File: src/rtl/fetch_pkg.sv
`default_nettype none
// ---------------------------------------------------------------------------
// fetch_pkg : shared encodings and constants for the instruction fetch unit
// Revision  : 1.0 - initial release
// ---------------------------------------------------------------------------
package fetch_pkg;

  localparam logic [0:0] ST_RUN  = 1'b0;
  localparam logic [0:0] ST_HALT = 1'b1;

  typedef enum logic [0:0] {
    S_RUN  = ST_RUN,
    S_HALT = ST_HALT
  } state_e;

  localparam int unsigned PC_INC     = 4;
  localparam logic [1:0]  ALIGN_MASK = 2'b11;

endpackage
`default_nettype wire

File: src/rtl/fetch_queue.sv
`default_nettype none
// ---------------------------------------------------------------------------
// fetch_queue : registered FIFO with flush; head is visible the cycle after push
// Revision    : 1.0 - initial release
// ---------------------------------------------------------------------------
module fetch_queue #(
  parameter int unsigned WIDTH = 64,
  parameter int unsigned DEPTH = 2
) (
  input  logic                         clk,
  input  logic                         reset,
  input  logic                         push_i,
  input  logic                         pop_i,
  input  logic                         flush_i,
  input  logic [WIDTH-1:0]             data_i,
  output logic [WIDTH-1:0]             data_o,
  output logic                         full_o,
  output logic                         empty_o,
  output logic [$clog2(DEPTH+1)-1:0]   count_o
);

  localparam int unsigned AW = $clog2(DEPTH);
  localparam int unsigned CW = $clog2(DEPTH + 1);

  logic [WIDTH-1:0] mem_q [DEPTH];
  logic [AW-1:0]    wr_ptr_q;
  logic [AW-1:0]    rd_ptr_q;
  logic [CW-1:0]    count_q;
  logic             w_do_push;
  logic             w_do_pop;

  assign full_o    = (count_q == CW'(DEPTH));
  assign empty_o   = (count_q == '0);
  assign count_o   = count_q;
  assign data_o    = mem_q[rd_ptr_q];
  assign w_do_pop  = pop_i && !empty_o;
  // A pop in the same cycle frees the slot, so a full queue still accepts.
  assign w_do_push = push_i && (!full_o || w_do_pop);

  always_ff @(posedge clk) begin
    if (reset) begin
      for (int i = 0; i < int'(DEPTH); i++) begin
        mem_q[i] <= '0;
      end
      wr_ptr_q <= '0;
      rd_ptr_q <= '0;
      count_q  <= '0;
    end else if (flush_i) begin
      wr_ptr_q <= '0;
      rd_ptr_q <= '0;
      count_q  <= '0;
    end else begin
      if (w_do_push) begin
        mem_q[wr_ptr_q] <= data_i;
        wr_ptr_q        <= wr_ptr_q + AW'(1);
      end
      if (w_do_pop) begin
        rd_ptr_q <= rd_ptr_q + AW'(1);
      end
      count_q <= count_q + CW'(w_do_push) - CW'(w_do_pop);
    end
  end

endmodule
`default_nettype wire

File: src/rtl/fetch_sequencer.sv
`default_nettype none
// ---------------------------------------------------------------------------
// fetch_sequencer : PC owner and IF-stage sequencer with redirect and fault trap
// Revision        : 1.0 - initial release
// ---------------------------------------------------------------------------
module fetch_sequencer
  import fetch_pkg::*;
#(
  parameter int unsigned       PC_W      = 32,
  parameter int unsigned       INST_W    = 32,
  parameter int unsigned       MEM_WORDS = 64,
  parameter int unsigned       DEPTH     = 2,
  parameter logic [PC_W-1:0]   RESET_PC  = '0
) (
  input  logic              clk,
  input  logic              reset,
  input  logic              en,
  input  logic              redirect_valid,
  input  logic [PC_W-1:0]   redirect_pc,
  output logic [PC_W-1:0]   imem_addr,
  input  logic [INST_W-1:0] imem_data,
  output logic              inst_valid,
  output logic [INST_W-1:0] inst,
  output logic [PC_W-1:0]   inst_pc,
  input  logic              inst_ready,
  output logic              fault
);

  localparam int unsigned CNT_W = $clog2(DEPTH + 1);
  localparam int unsigned ENT_W = INST_W + PC_W;

  state_e            state_q, state_d;
  logic [PC_W-1:0]   pc_q, pc_d;
  logic              w_push;
  logic              w_flush;
  logic              w_pop;
  logic              w_full;
  logic              w_empty;
  logic              w_room;
  logic              w_in_range;
  logic              w_aligned;
  logic [CNT_W-1:0]  w_count;
  logic [ENT_W-1:0]  w_head;

  assign imem_addr  = pc_q >> 2;
  assign w_in_range = (imem_addr < PC_W'(MEM_WORDS));
  assign w_aligned  = ((redirect_pc[1:0] & ALIGN_MASK) == 2'b00);
  assign w_pop      = inst_valid && inst_ready;
  assign w_room     = (w_count < CNT_W'(DEPTH)) || w_pop;

  // Redirect outranks fetch; a misaligned target traps without touching pc.
  always_comb begin
    state_d = state_q;
    pc_d    = pc_q;
    w_push  = 1'b0;
    w_flush = 1'b0;
    case (state_q)
      S_RUN: begin
        if (redirect_valid) begin
          w_flush = 1'b1;
          if (w_aligned) begin
            pc_d = redirect_pc;
          end else begin
            state_d = S_HALT;
          end
        end else if (en) begin
          if (!w_in_range) begin
            state_d = S_HALT;
          end else if (w_room) begin
            w_push = 1'b1;
            pc_d   = pc_q + PC_W'(PC_INC);
          end
        end
      end
      default: begin
      end
    endcase
  end

  always_ff @(posedge clk) begin
    if (reset) begin
      state_q <= S_RUN;
      pc_q    <= RESET_PC;
    end else begin
      state_q <= state_d;
      pc_q    <= pc_d;
    end
  end

  fetch_queue #(
    .WIDTH (ENT_W),
    .DEPTH (DEPTH)
  ) u_queue (
    .clk     (clk),
    .reset   (reset),
    .push_i  (w_push),
    .pop_i   (w_pop),
    .flush_i (w_flush),
    .data_i  ({imem_data, pc_q}),
    .data_o  (w_head),
    .full_o  (w_full),
    .empty_o (w_empty),
    .count_o (w_count)
  );

  assign inst_valid = !w_empty;
  assign inst       = w_head[ENT_W-1 -: INST_W];
  assign inst_pc    = w_head[PC_W-1:0];
  assign fault      = (state_q == S_HALT);

  a_full_matches_count: assert property (@(posedge clk) disable iff (reset)
    w_full == (w_count == CNT_W'(DEPTH)));

endmodule
`default_nettype wire

File: config.mk
export PLATFORM = ihp-sg13g2
export DESIGN_NAME = fetch_sequencer
export DESIGN_NICKNAME = d
export VERILOG_FILES = /design/src/rtl/fetch_pkg.sv /design/src/rtl/fetch_queue.sv /design/src/rtl/fetch_sequencer.sv
export SDC_FILE = /design/constraint.sdc
export NUM_CORES = 1
export LEC_CHECK = 0
export ABC_AREA = 1
export BUFFER_PORTS_ARGS = -buffer_cell sg13g2_buf_2
export CAP_MARGIN = 10
export CORE_MARGIN = 35
export CORE_UTILIZATION = 55
export CTS_CLUSTER_SIZE = 6
export DETAILED_ROUTE_END_ITERATION = 10
export GPL_TIMING_DRIVEN = 0
export PLACE_DENSITY = 0.82
export SYNTH_ARGS = -nofsm -noshare
export SYNTH_HDL_FRONTEND = slang
export SYNTH_SLANG_ARGS = --single-unit
File: constraint.sdc
create_clock -name clk -period 2.7 [get_ports clk]
set_input_delay 0.405 -clock clk [delete_from_list [all_inputs] [get_ports clk]]
set_output_delay 0.405 -clock clk [all_outputs]
set_load 0.02 [all_outputs]
==> run summary, run 1 <==
Worst hold-check path type: input pin to register
Slew margin rel.: 89.0%
Post-synthesis cell area: 14000 sq um
Via count of the first global-routing pass: 6868
Longest Clk Path Bufs: 3
Hold-critical path depth: 3
Final Routed Wirelength: 32900 um
Count of inserted antenna diode cells: 0
PostCTS Resize Cnt: 0
DIE AREA: 52700 sq um
Sink Count: 166
Num ports: 167
Floorplan Core Area: 24700 sq um
Yosys cell types: 30
Fmax achieved: 0.404 GHz
Leak Pwr: 511 nW
Die Y: 230 um
Violated checks: max-fanout violations
Fraction of final layout cells with drive strength greater than 1: 18.0%
Power per Cell Area: 338 nW/um^2
Worst r2r src: pc_q[4]$_SDFFE_PP0P_
GRT Overall Usage: 8.29%
Final setup skew: 14.7 ps
Count of state elements after synthesis: 166
Result of the run: finished, violations left
Syn avg cell area: 16.7 sq um
Cells along the critical path: nand3_1, nor3_2, nand4_1, nor3_2, nand4_1, buf_2, nor3_2, nand4_1, buf_2, nor3_2, nand4_1, nor3_2, buf_8, nand3_1, nand2_1, nand3_1, nand2_1, a21oi_2
Peak supply drop: 3.72 mV
Remaining antenna violation count: 0
Half-perimeter wire length after placement: 25900 um
Gp weighted congestion: 0.569
Nets: 1334
Crit path top cell by count: sg13g2_nor3_2
CTS tree: done
CTS root buffer: sg13g2_buf_8
Largest fanout on the critical path: 5
Ratio of final minimum period to clock period: 91.7%
Clock transition at the registers of the reported paths: 30 ps
Setup-failing EPs final: 0
Die X: 230 um
CP startpoint kind: register
Maximum number of pins on one net before global-route repair: 17
Worst Path Required: 2940 ps
Slowest-stage cell, CP: sg13g2_nand4_1
Routed wl Metal4: 1110 um
Worst Reg2Reg Path Length in Cells: 18
Metal3 WL: 14600 um
Delay of the slowest critical-path stage: 240 ps
Antenna violations before repair: 0
Endpoint of the worst-slack reg-to-reg timing path: pc_q[31]$_SDFFE_PP0P_
Area of the multi-input gates: 4690 sq um
Number of tapcells: 0
Crit path time final: 2470 ps
Critical path arrival: 2720 ps
Post-detailed-route via-to-cell ratio: 5.19
RSZ-0062 raised after global routing: no
Max-slew violation total from the final report: 0
Relative area change from synthesis to final layout: 32.8%
Top metal layer carrying routed signals: Metal4
Ys flop type: sg13g2_dfrbpq_1
Global route overflow: 0
Global-route wire length before repair: 49100 um
Number of instances in the synthesized netlist: 837
Violation count after the first detailed-route iteration: 329
Area taken by flip-flops and latches: 8130 sq um
Sequential fraction of the synthesis area: 58.1%
Hold Startpoint: redirect_pc[14]
Fill count: 1053
Setup TNS: 0 ps
Slew of the pin with the lowest slew margin: 275 ps
Yosys warning count: 1
Maximum Capacitance Violations: 0
Via count: 6583
1st-pass router iterations: 4
Overall power of the completed layout: 6.29 mW
Count of input and output buffers: 163
Number of placement rows: 41
Starting density of the core: 56.7%
Metal2 wire length: 17200 um
Setup crit end kind: register
WL per Instance: 25.9 um
Number of failing hold endpoints at the final stage: 0
Clock latency on the worst-skew pair: 380 ps
Internal reg-to-reg setup slack: 230 ps
WS Path Type: register to register
CTS H-tree lvls: 5
Total CTS buffers: 49
Max-fanout violation count: 1
Number of DRC violations after detailed routing: 0
Worst-case hold path end point: pc_q[14]$_SDFFE_PP0P_
-- sequential cells by signal (all words and copies together) (netlist names), named ones only --
signal            cells
u_queue.mem_q       128
pc_q                 32
u_queue.count_o       2
fault                 1
u_queue.rd_ptr_q      1
u_queue.wr_ptr_q      1
-- logic make-up (layout without fill, tap and decap cells) --
family          Yosys count  after routing  share of synthesized area (%)
simple gates            253            253                           14.4
flops                   166            166                           58.1
xor+xnor                 10             10                           1.04
compound gates          191            191                           12.9
other cells               2            168                          0.104
buf+inv                 175            441                           8.23
mux                      40             40                           5.19
-- synth_stat cells (2+ instances only) --
cell type	count	share of area, %
sg13g2_nand2_1	150	7.8
sg13g2_nor3_1	5	0.32
sg13g2_nor3_2	5	0.58
sg13g2_mux2_1	40	5.2
sg13g2_buf_4	4	0.41
sg13g2_o21ai_1	136	8.8
sg13g2_a21oi_1	37	2.4
sg13g2_nor4_1	5	0.39
sg13g2_buf_1	73	3.8
sg13g2_inv_2	2	0.10
sg13g2_a221oi_1	4	0.41
sg13g2_nor2b_1	28	1.8
sg13g2_a21o_1	12	1.1
sg13g2_nand4_1	7	0.54
sg13g2_nand3_1	7	0.45
sg13g2_dfrbpq_1	166	58
sg13g2_inv_1	94	3.7
sg13g2_nand2b_1	6	0.39
sg13g2_nor2_1	37	1.9
sg13g2_xnor2_1	9	0.93
-- worst max path at each step --
stage / slack [ps] / startpoint / end / cells past startpoint
floorplan: 600 / pc_q[4]$_SDFFE_PP0P_ / pc_q[31]$_SDFFE_PP0P_ / 15
global placement: 170 / pc_q[3]$_SDFFE_PP0P_ / pc_q[31]$_SDFFE_PP0P_ / 15
detailed placement: 90 / pc_q[3]$_SDFFE_PP0P_ / pc_q[30]$_SDFFE_PP0P_ / 14
CTS: 90 / pc_q[3]$_SDFFE_PP0P_ / pc_q[30]$_SDFFE_PP0P_ / 14
global route: 40 / pc_q[3]$_SDFFE_PP0P_ / pc_q[31]$_SDFFE_PP0P_ / 18
finish: 230 / pc_q[4]$_SDFFE_PP0P_ / pc_q[31]$_SDFFE_PP0P_ / 18
-- worst max-delay path, delay by kind of cell (launching register included) --
family,cells,cell delay (ps)
buffers and inverters,3,350
AO/OA/AOI/OAI,1,50
flip-flops,1,230
AND/OR/NAND/NOR,14,1710
-- stage by stage --
stage / hold slack [ps] / utilization [%] / cell area, sq um / worst slack [ps] / std cells
detailed placement: 267 / 68.8 / 17000 / 91.4 / 1209
floorplan: 256 / - / 15200 / 603 / 1003
CTS: 187 / 75.0 / 18500 / 86.0 / 1264
global placement: 265 / 67.5 / 16700 / 166 / 1166
global route: 191 / 75.2 / 18600 / 36.2 / 1269
finish: 211 / 75.2 / 18600 / 225 / 1269
-- per-layer routing --
metal	vias up	GRT usage [%]
Metal4	0	0.116
Metal2	2910	20.5
Metal1	3513	-
Metal3	160	13.3
Metal5	-	0
-- final cells by class --
| cell class | count | share of cell area (%) |
|---|---|---|
| Buffer | 79 | 3.37 |
| Clock buffer | 49 | 8.09 |
| Clock inverter | 6 | 0.176 |
| Inverter | 96 | 2.83 |
| Multi-Input combinational cell | 494 | 25.3 |
| Sequential cell | 166 | 43.8 |
| Tie cell | 168 | 6.56 |
| Timing Repair Buffer | 211 | 9.94 |
-- timing repair --
action                     CTS  global route
setup endpoints to repair    0             4
hold buffers                 0             0
setup buffers                0             5
-- power by group --
group          total, mW  switching, mW  internal (mW)
clock network       2.56          0.798           1.76
registers           3.41         0.0273           3.39
logic              0.315          0.199          0.115
-- cells in the final DEF, fill, tap and decap left out, types with 37 or more instances in the layout --
cell             netlist  layout
sg13g2_nor2_1         37      37
sg13g2_buf_2           0     165
sg13g2_a21oi_1        37      37
sg13g2_tiehi           1     166
sg13g2_o21ai_1       136     136
sg13g2_inv_1          94     100
sg13g2_mux2_1         40      40
sg13g2_dfrbpq_1      166     166
sg13g2_buf_1          73     118
sg13g2_nand2_1       150     150
Power figures use the tool's default switching activity.
==> inputs of run 2 (changes only) <==
--- a/config.mk
+++ b/config.mk
@@ -9,11 +9,11 @@
 export BUFFER_PORTS_ARGS = -buffer_cell sg13g2_buf_2
 export CAP_MARGIN = 10
 export CORE_MARGIN = 35
-export CORE_UTILIZATION = 55
+export CORE_UTILIZATION = 45
 export CTS_CLUSTER_SIZE = 6
 export DETAILED_ROUTE_END_ITERATION = 10
 export GPL_TIMING_DRIVEN = 0
-export PLACE_DENSITY = 0.82
+export PLACE_DENSITY = 0.69
 export SYNTH_ARGS = -nofsm -noshare
 export SYNTH_HDL_FRONTEND = slang
 export SYNTH_SLANG_ARGS = --single-unit
==> run summary, run 2 (synthesis results as in run 1) <==
Result of the run: finished, violations left
Violated checks: max-fanout violations
Floorplan Core Area: 30000 sq um (+21%)
Count of inserted antenna diode cells: 0 (unchanged)
Remaining antenna violation count: 0 (unchanged)
Die Y: 246 um (+7.3%)
GRT Overall Usage: 7.10% (-1.2 points)
Die X: 246 um (+7.3%)
Setup TNS: 0 ps (unchanged)
Gp weighted congestion: 0.572 (+0.40%)
Critical path arrival: 2680 ps (-40 ps)
Global-route wire length before repair: 48900 um (-0.47%)
Largest fanout on the critical path: 5 (unchanged)
Starting density of the core: 46.7% (-10 points)
CTS H-tree lvls: 5 (unchanged)
PostCTS Resize Cnt: 0 (unchanged)
Final Routed Wirelength: 32600 um (-0.97%)
Half-perimeter wire length after placement: 26200 um (+0.98%)
Relative area change from synthesis to final layout: 32.6%
Sink Count: 166 (unchanged)
WS Path Type: register to register
Metal2 wire length: 16600 um (-3.4%)
Global route overflow: 0 (unchanged)
Violation count after the first detailed-route iteration: 292 (-11%)
Via count of the first global-routing pass: 6858 (-0.15%)
Post-detailed-placement cell area: 17000 sq um (unchanged)
Maximum number of pins on one net before global-route repair: 17 (unchanged)
Num ports: 167 (unchanged)
Number of placement rows: 45 (+9.8%)
Final design area excluding fillers: 18600 sq um (-0.13%)
Slew margin rel.: 89.1% (about the same)
Count of input and output buffers: 163 (unchanged)
CTS tree: done
Crit path top cell by count: sg13g2_nor3_2
Fill count: 1619 (+54%)
Peak supply drop: 9.64 mV (+160%)
WL per Instance: 25.7 um (-0.90%)
Fmax achieved: 0.410 GHz (+1.6%)
Number of tapcells: 0 (unchanged)
Worst hold-check path type: input pin to register
Internal portion of total power: 5.26 mW (about the same)
Ratio of final minimum period to clock period: 90.2% (-1.4 points)
Delay of the slowest critical-path stage: 220 ps (-20 ps)
Crit path time final: 2440 ps (-38.3 ps)
Setup crit end kind: register
Power per Cell Area: 339 nW/um^2 (+0.14%)
Metal3 WL: 15200 um (+3.8%)
DIE AREA: 60700 sq um (+15%)
Cells along the critical path: nand3_1, nor3_2, nand4_1, nor3_2, nand4_1, nor3_2, nand4_1, buf_2, nor3_2, nand4_1, buf_2, nor3_2, a21oi_1, nand3b_1, nand2b_1, a21oi_1
Buf+Inv Stages, Crit Path: 2 (-1)
Reported net switching power: 1.03 mW (+0.12%)
Nets: 1333 (-0.075%)
Post-detailed-route via-to-cell ratio: 5.08 (-2.0%)
Most frequent cells in the layout: sg13g2_dfrbpq_1 (166), sg13g2_tiehi (166), sg13g2_buf_2 (165)
Final setup skew: 15.9 ps (+1.24 ps)
Max-fanout violation count: 1 (unchanged)
Max-slew violation total from the final report: 0 (unchanged)
Share of total power in sequential cells: 54.2% (about the same)
Largest delay share family, worst path: simple AND/OR/NAND/NOR gates
Routed wl Metal4: 825 um (-26%)
Longest Clk Path Bufs: 3 (unchanged)
Leak Pwr: 808 nW (+58%)
Final critical-path setup slack: 264 ps (+38.3 ps)
CP startpoint kind: register
Number of DRC violations after detailed routing: 0 (unchanged)
Fraction of final layout cells with drive strength greater than 1: 17.9% (-0.065 points)
Via count: 6446 (-2.1%)
Pre-CTS setup slack: 141 ps (+49.3 ps)
CTS root buffer: sg13g2_buf_8
Register with the highest flop count: u_queue.mem_q
Overall power of the completed layout: 6.29 mW (about the same)
Number of failing hold endpoints at the final stage: 0 (unchanged)
Slew of the pin with the lowest slew margin: 273 ps (-1.88 ps)
Worst Path Required: 2950 ps (about the same)
Number of flip-flops in the largest register: 128 (unchanged)
1st-pass router iterations: 4 (unchanged)
Antenna violations before repair: 0 (unchanged)
RSZ-0062 raised after global routing: no
Slowest-stage cell, CP: sg13g2_dfrbpq_1
Switching part of the total power: 16.3% (+0.016 points)
Maximum Capacitance Violations: 0 (unchanged)
Hold slack final: 214 ps (+2.37 ps)
Clock latency on the worst-skew pair: 380 ps (about the same)
Top metal layer carrying routed signals: Metal4
Clock transition at the registers of the reported paths: 30 ps (about the same)
Setup-failing EPs final: 0 (unchanged)
Logic pwr share: 5.0% (about the same)
Proportion of power drawn by the clock network: 40.8% (about the same)
Total CTS buffers: 49 (unchanged)
run 2: cell count changes in the layout (fill, tap and decap cells not counted):
| cell | change |
|---|---|
| sg13g2_buf_8 | -1 |
run 2: what timing repair did:
action / CTS / global route
hold buffers: 0 / 0
setup buffers: 0 / 4
endpoints found under the setup margin: 0 / 3
run 2: power by group through the flow:
stage          clock network, mW  logic (mW)  registers [mW]
6_report                    2.56       0.315            3.41
3_3_place_gp                   0       0.296            3.44
3_5_place_dp                   0       0.312            3.44
2_1_floorplan                  0       0.184            3.43
4_1_cts                     2.60       0.314            3.41
5_1_grt                     2.71       0.353            3.41
run 2: path summary, 6_finish.rpt:
check | slack, ps | from | cells after the start | end
hold / removal | 210 | redirect_pc[28] | 3 | pc_q[28]$_SDFFE_PP0P_
setup / recovery | 260 | pc_q[4]$_SDFFE_PP0P_ | 16 | pc_q[30]$_SDFFE_PP0P_
setup reg to reg | 260 | pc_q[4]$_SDFFE_PP0P_ | 16 | pc_q[30]$_SDFFE_PP0P_
hold reg to reg | 270 | u_queue.mem_q[1][14]$_SDFFCE_PN0P_ | 1 | u_queue.mem_q[1][14]$_SDFFCE_PN0P_
run 2: final cells by class:
| type | instances | area (sq um) | area share, % |
|---|---|---|---|
| multi-input cells | 494 | 4690 | 25.3 |
| plain buffers | 79 | 626 | 3.37 |
| flip-flops and latches | 166 | 8130 | 43.8 |
| clock inverters | 6 | 32.7 | 0.176 |
| tie cells | 168 | 1220 | 6.57 |
| inverters | 96 | 526 | 2.84 |
| clock buffers | 49 | 1500 | 8.11 |
| repair buffers | 210 | 1820 | 9.83 |
run 2: metrics by stage:
| stage | utilization (%) | cells |
|---|---|---|
| final | 61.9 | 1268 |
| after global routing | 61.9 | 1268 |
| after global placement | 55.7 | 1166 |
| after CTS | 61.8 | 1264 |
| after floorplan | - | 1003 |
| after detailed placement | 56.7 | 1209 |
run 2: routing by layer:
metal | GRT usage (%) | up-vias
Metal2 | 16.6 | 2845
Metal3 | 12.1 | 104
Metal1 | - | 3497
Metal5 | 0 | -
Metal4 | 0.154 | 0
run 2: worst min-delay path: stages:
cell and delay (ps):
sg13g2_buf_2 60, sg13g2_nand2_1 30, sg13g2_a21oi_1 50
==> inputs of run 3 (changes only) <==
--- a/config.mk
+++ b/config.mk
@@ -14,6 +14,7 @@
 export DETAILED_ROUTE_END_ITERATION = 10
 export GPL_TIMING_DRIVEN = 0
 export PLACE_DENSITY = 0.69
+export RECOVER_POWER = 50
 export SYNTH_ARGS = -nofsm -noshare
 export SYNTH_HDL_FRONTEND = slang
 export SYNTH_SLANG_ARGS = --single-unit
==> run summary, run 3 (synthesis results as in run 1) <==
Endpoint of the worst-slack reg-to-reg timing path: pc_q[30]$_SDFFE_PP0P_
Metal2 global-route usage: 16.6% (unchanged)
Worst Reg2Reg Path Length in Cells: 16 (unchanged)
Worst r2r src: pc_q[4]$_SDFFE_PP0P_
Number of placement rows: 45 (unchanged)
Number of flip-flops in the largest register: 128 (unchanged)
Post-detailed-route via-to-cell ratio: 5.07 (-0.31%)
Internal reg-to-reg setup slack: 270 ps (about the same)
Fmax achieved: 0.411 GHz (+0.15%)
Leak Pwr: 807 nW (about the same)
Peak supply drop: 9.66 mV (+0.25%)
Longest Clk Path Bufs: 3 (unchanged)
Register with the highest flop count: u_queue.mem_q
Most frequent cells in the layout: sg13g2_buf_1 (199), sg13g2_dfrbpq_1 (166), sg13g2_tiehi (166)
Final design area excluding fillers: 18400 sq um (-0.82%)
Worst-case hold path end point: pc_q[28]$_SDFFE_PP0P_
GR peak layer: Metal2
Floorplan Core Area: 30000 sq um (unchanged)
Worst Path Required: 2950 ps (about the same)
Number of buffers inserted by hold repair at cts: 0 (unchanged)
Final Routed Wirelength: 32500 um (-0.18%)
Number of tapcells: 0 (unchanged)
Power per Cell Area: 341 nW/um^2 (+0.70%)
Hold Startpoint: redirect_pc[28]
Number of failing hold endpoints at the final stage: 0 (unchanged)
Crit path time final: 2430 ps (-3.68 ps)
Final cell count without fillers: 1268 (unchanged)
Final setup skew: 14.4 ps (-1.52 ps)
GRT Overall Usage: 7.10% (unchanged)
Sink Count: 166 (unchanged)
Nets: 1333 (unchanged)
Slew margin rel.: 89.2% (+0.11 points)
Metal2 wire length: 16800 um (+1.2%)
Hold-critical path depth: 3 (unchanged)
Routed wl Metal4: 595 um (-28%)
WS Path Type: register to register
Post-detailed-placement cell area: 17000 sq um (unchanged)
1st-pass router iterations: 4 (unchanged)
Maximum Capacitance Violations: 0 (unchanged)
Remaining antenna violation count: 0 (unchanged)
Number of instances in the placed design: 1209 (unchanged)
Fraction of final layout cells with drive strength greater than 1: 11.4% (-6.5 points)
Critical path arrival: 2680 ps (about the same)
Final core utilization: 61.4% (-0.51 points)
Worst hold-check path type: input pin to register
Die Y: 246 um (unchanged)
Setup-failing EPs final: 0 (unchanged)
Clock latency on the worst-skew pair: 380 ps (about the same)
Global-route wire length before repair: 48900 um (unchanged)
Metal3 WL: 15100 um (-0.22%)
Setup crit end kind: register
Via count: 6426 (-0.31%)
Metal4 capacity usage during global routing: 0.154% (unchanged)
Grt Metal3 use: 12.1% (unchanged)
Violated checks: max-fanout violations
Total CTS buffers: 49 (unchanged)
Antenna violations before repair: 0 (unchanged)
Setup TNS: 0 ps (unchanged)
RSZ-0062 raised after global routing: no
Commonest non-fill, non-tap cell in the layout: sg13g2_buf_1
Gp weighted congestion: 0.572 (unchanged)
WL per Instance: 25.7 um (-0.18%)
Count of inserted antenna diode cells: 0 (unchanged)
Violation count after the first detailed-route iteration: 259 (-11%)
Largest fanout on the critical path: 5 (unchanged)
Via count of the first global-routing pass: 6858 (unchanged)
CP startpoint kind: register
Ratio of final minimum period to clock period: 90.1% (-0.14 points)
CTS tree: done
Max-fanout violation count: 1 (unchanged)
DIE AREA: 60700 sq um (unchanged)
Die X: 246 um (unchanged)
Relative area change from synthesis to final layout: 31.5%
Clock transition at the registers of the reported paths: 30 ps (about the same)
Half-perimeter wire length after placement: 26200 um (unchanged)
Max-slew violation total from the final report: 0 (unchanged)
CTS H-tree lvls: 5 (unchanged)
Global route overflow: 0 (unchanged)
Starting density of the core: 46.7% (unchanged)
CTS root buffer: sg13g2_buf_8
Slew of the pin with the lowest slew margin: 270 ps (-2.74 ps)
Result of the run: finished, violations left
Maximum number of pins on one net before global-route repair: 17 (unchanged)
Number of DRC violations after detailed routing: 0 (unchanged)
Count of input and output buffers: 163 (unchanged)
Num ports: 167 (unchanged)
==> run 3: cell count changes in the layout (fill, tap and decap cells not counted), sizes merged <==
cell         before  now
dlygate4sd2       1    2
buf             337  336
==> run 3: repair_timing <==
item	in CTS	in global routing
endpoints found under the setup margin	0	3
setup buffers	0	4
gates resized for setup	0	0
==> run 3: critical path, stage by stage, from the launching register on <==
cell	delay, ps
sg13g2_dfrbpq_1	220
sg13g2_nand3_1	140
sg13g2_nor3_2	140
sg13g2_nand4_1	150
sg13g2_nor3_2	100
sg13g2_nand4_1	210
sg13g2_nor3_2	210
sg13g2_nand4_1	170
sg13g2_buf_2	120
sg13g2_nor3_2	130
sg13g2_nand4_1	130
sg13g2_buf_2	120
sg13g2_nor3_2	150
sg13g2_a21oi_1	100
sg13g2_nand3b_1	110
sg13g2_nand2b_1	60
sg13g2_a21oi_1	50
==> run 3: worst max-delay path by stage <==
| stage | to | start |
|---|---|---|
| finish | pc_q[30]$_SDFFE_PP0P_ | pc_q[4]$_SDFFE_PP0P_ |
| CTS | pc_q[30]$_SDFFE_PP0P_ | pc_q[4]$_SDFFE_PP0P_ |
| floorplan | pc_q[31]$_SDFFE_PP0P_ | pc_q[4]$_SDFFE_PP0P_ |
| detailed placement | pc_q[30]$_SDFFE_PP0P_ | pc_q[3]$_SDFFE_PP0P_ |
| global placement | pc_q[31]$_SDFFE_PP0P_ | pc_q[3]$_SDFFE_PP0P_ |
| global route | pc_q[30]$_SDFFE_PP0P_ | pc_q[3]$_SDFFE_PP0P_ |
==> run 3: metal layers <==
metal,vias up,part of all wire [%]
Metal1,3500,-
Metal2,2836,52
Metal3,88,46
Metal4,2,1.8
Metal5,-,0.0092
==> run 3: cell type report <==
type / instances / area (sq um)
plain buffers: 79 / 619
clock inverters: 6 / 32.7
repair buffers: 210 / 1680
tie cells: 168 / 1220
clock buffers: 49 / 1500
flip-flops and latches: 166 / 8130
multi-input cells: 494 / 4690
fillers: 1651 / 11600
inverters: 96 / 526
==> run 3: power breakdown <==
part           switching [mW]  internal [mW]
clock                   0.803           1.76
sequential             0.0248           3.39
combinational           0.199          0.107
==> run 3: stage by stage <==
step / power (mW) / hold slack [ps] / setup WS (ps)
2_1_floorplan: 3.61 / 256 / 603
6_report: 6.28 / 211 / 267
3_5_place_dp: 3.75 / 267 / 141
3_3_place_gp: 3.73 / 265 / 184
5_1_grt: 6.47 / 165 / 73.5
4_1_cts: 6.32 / 183 / 116
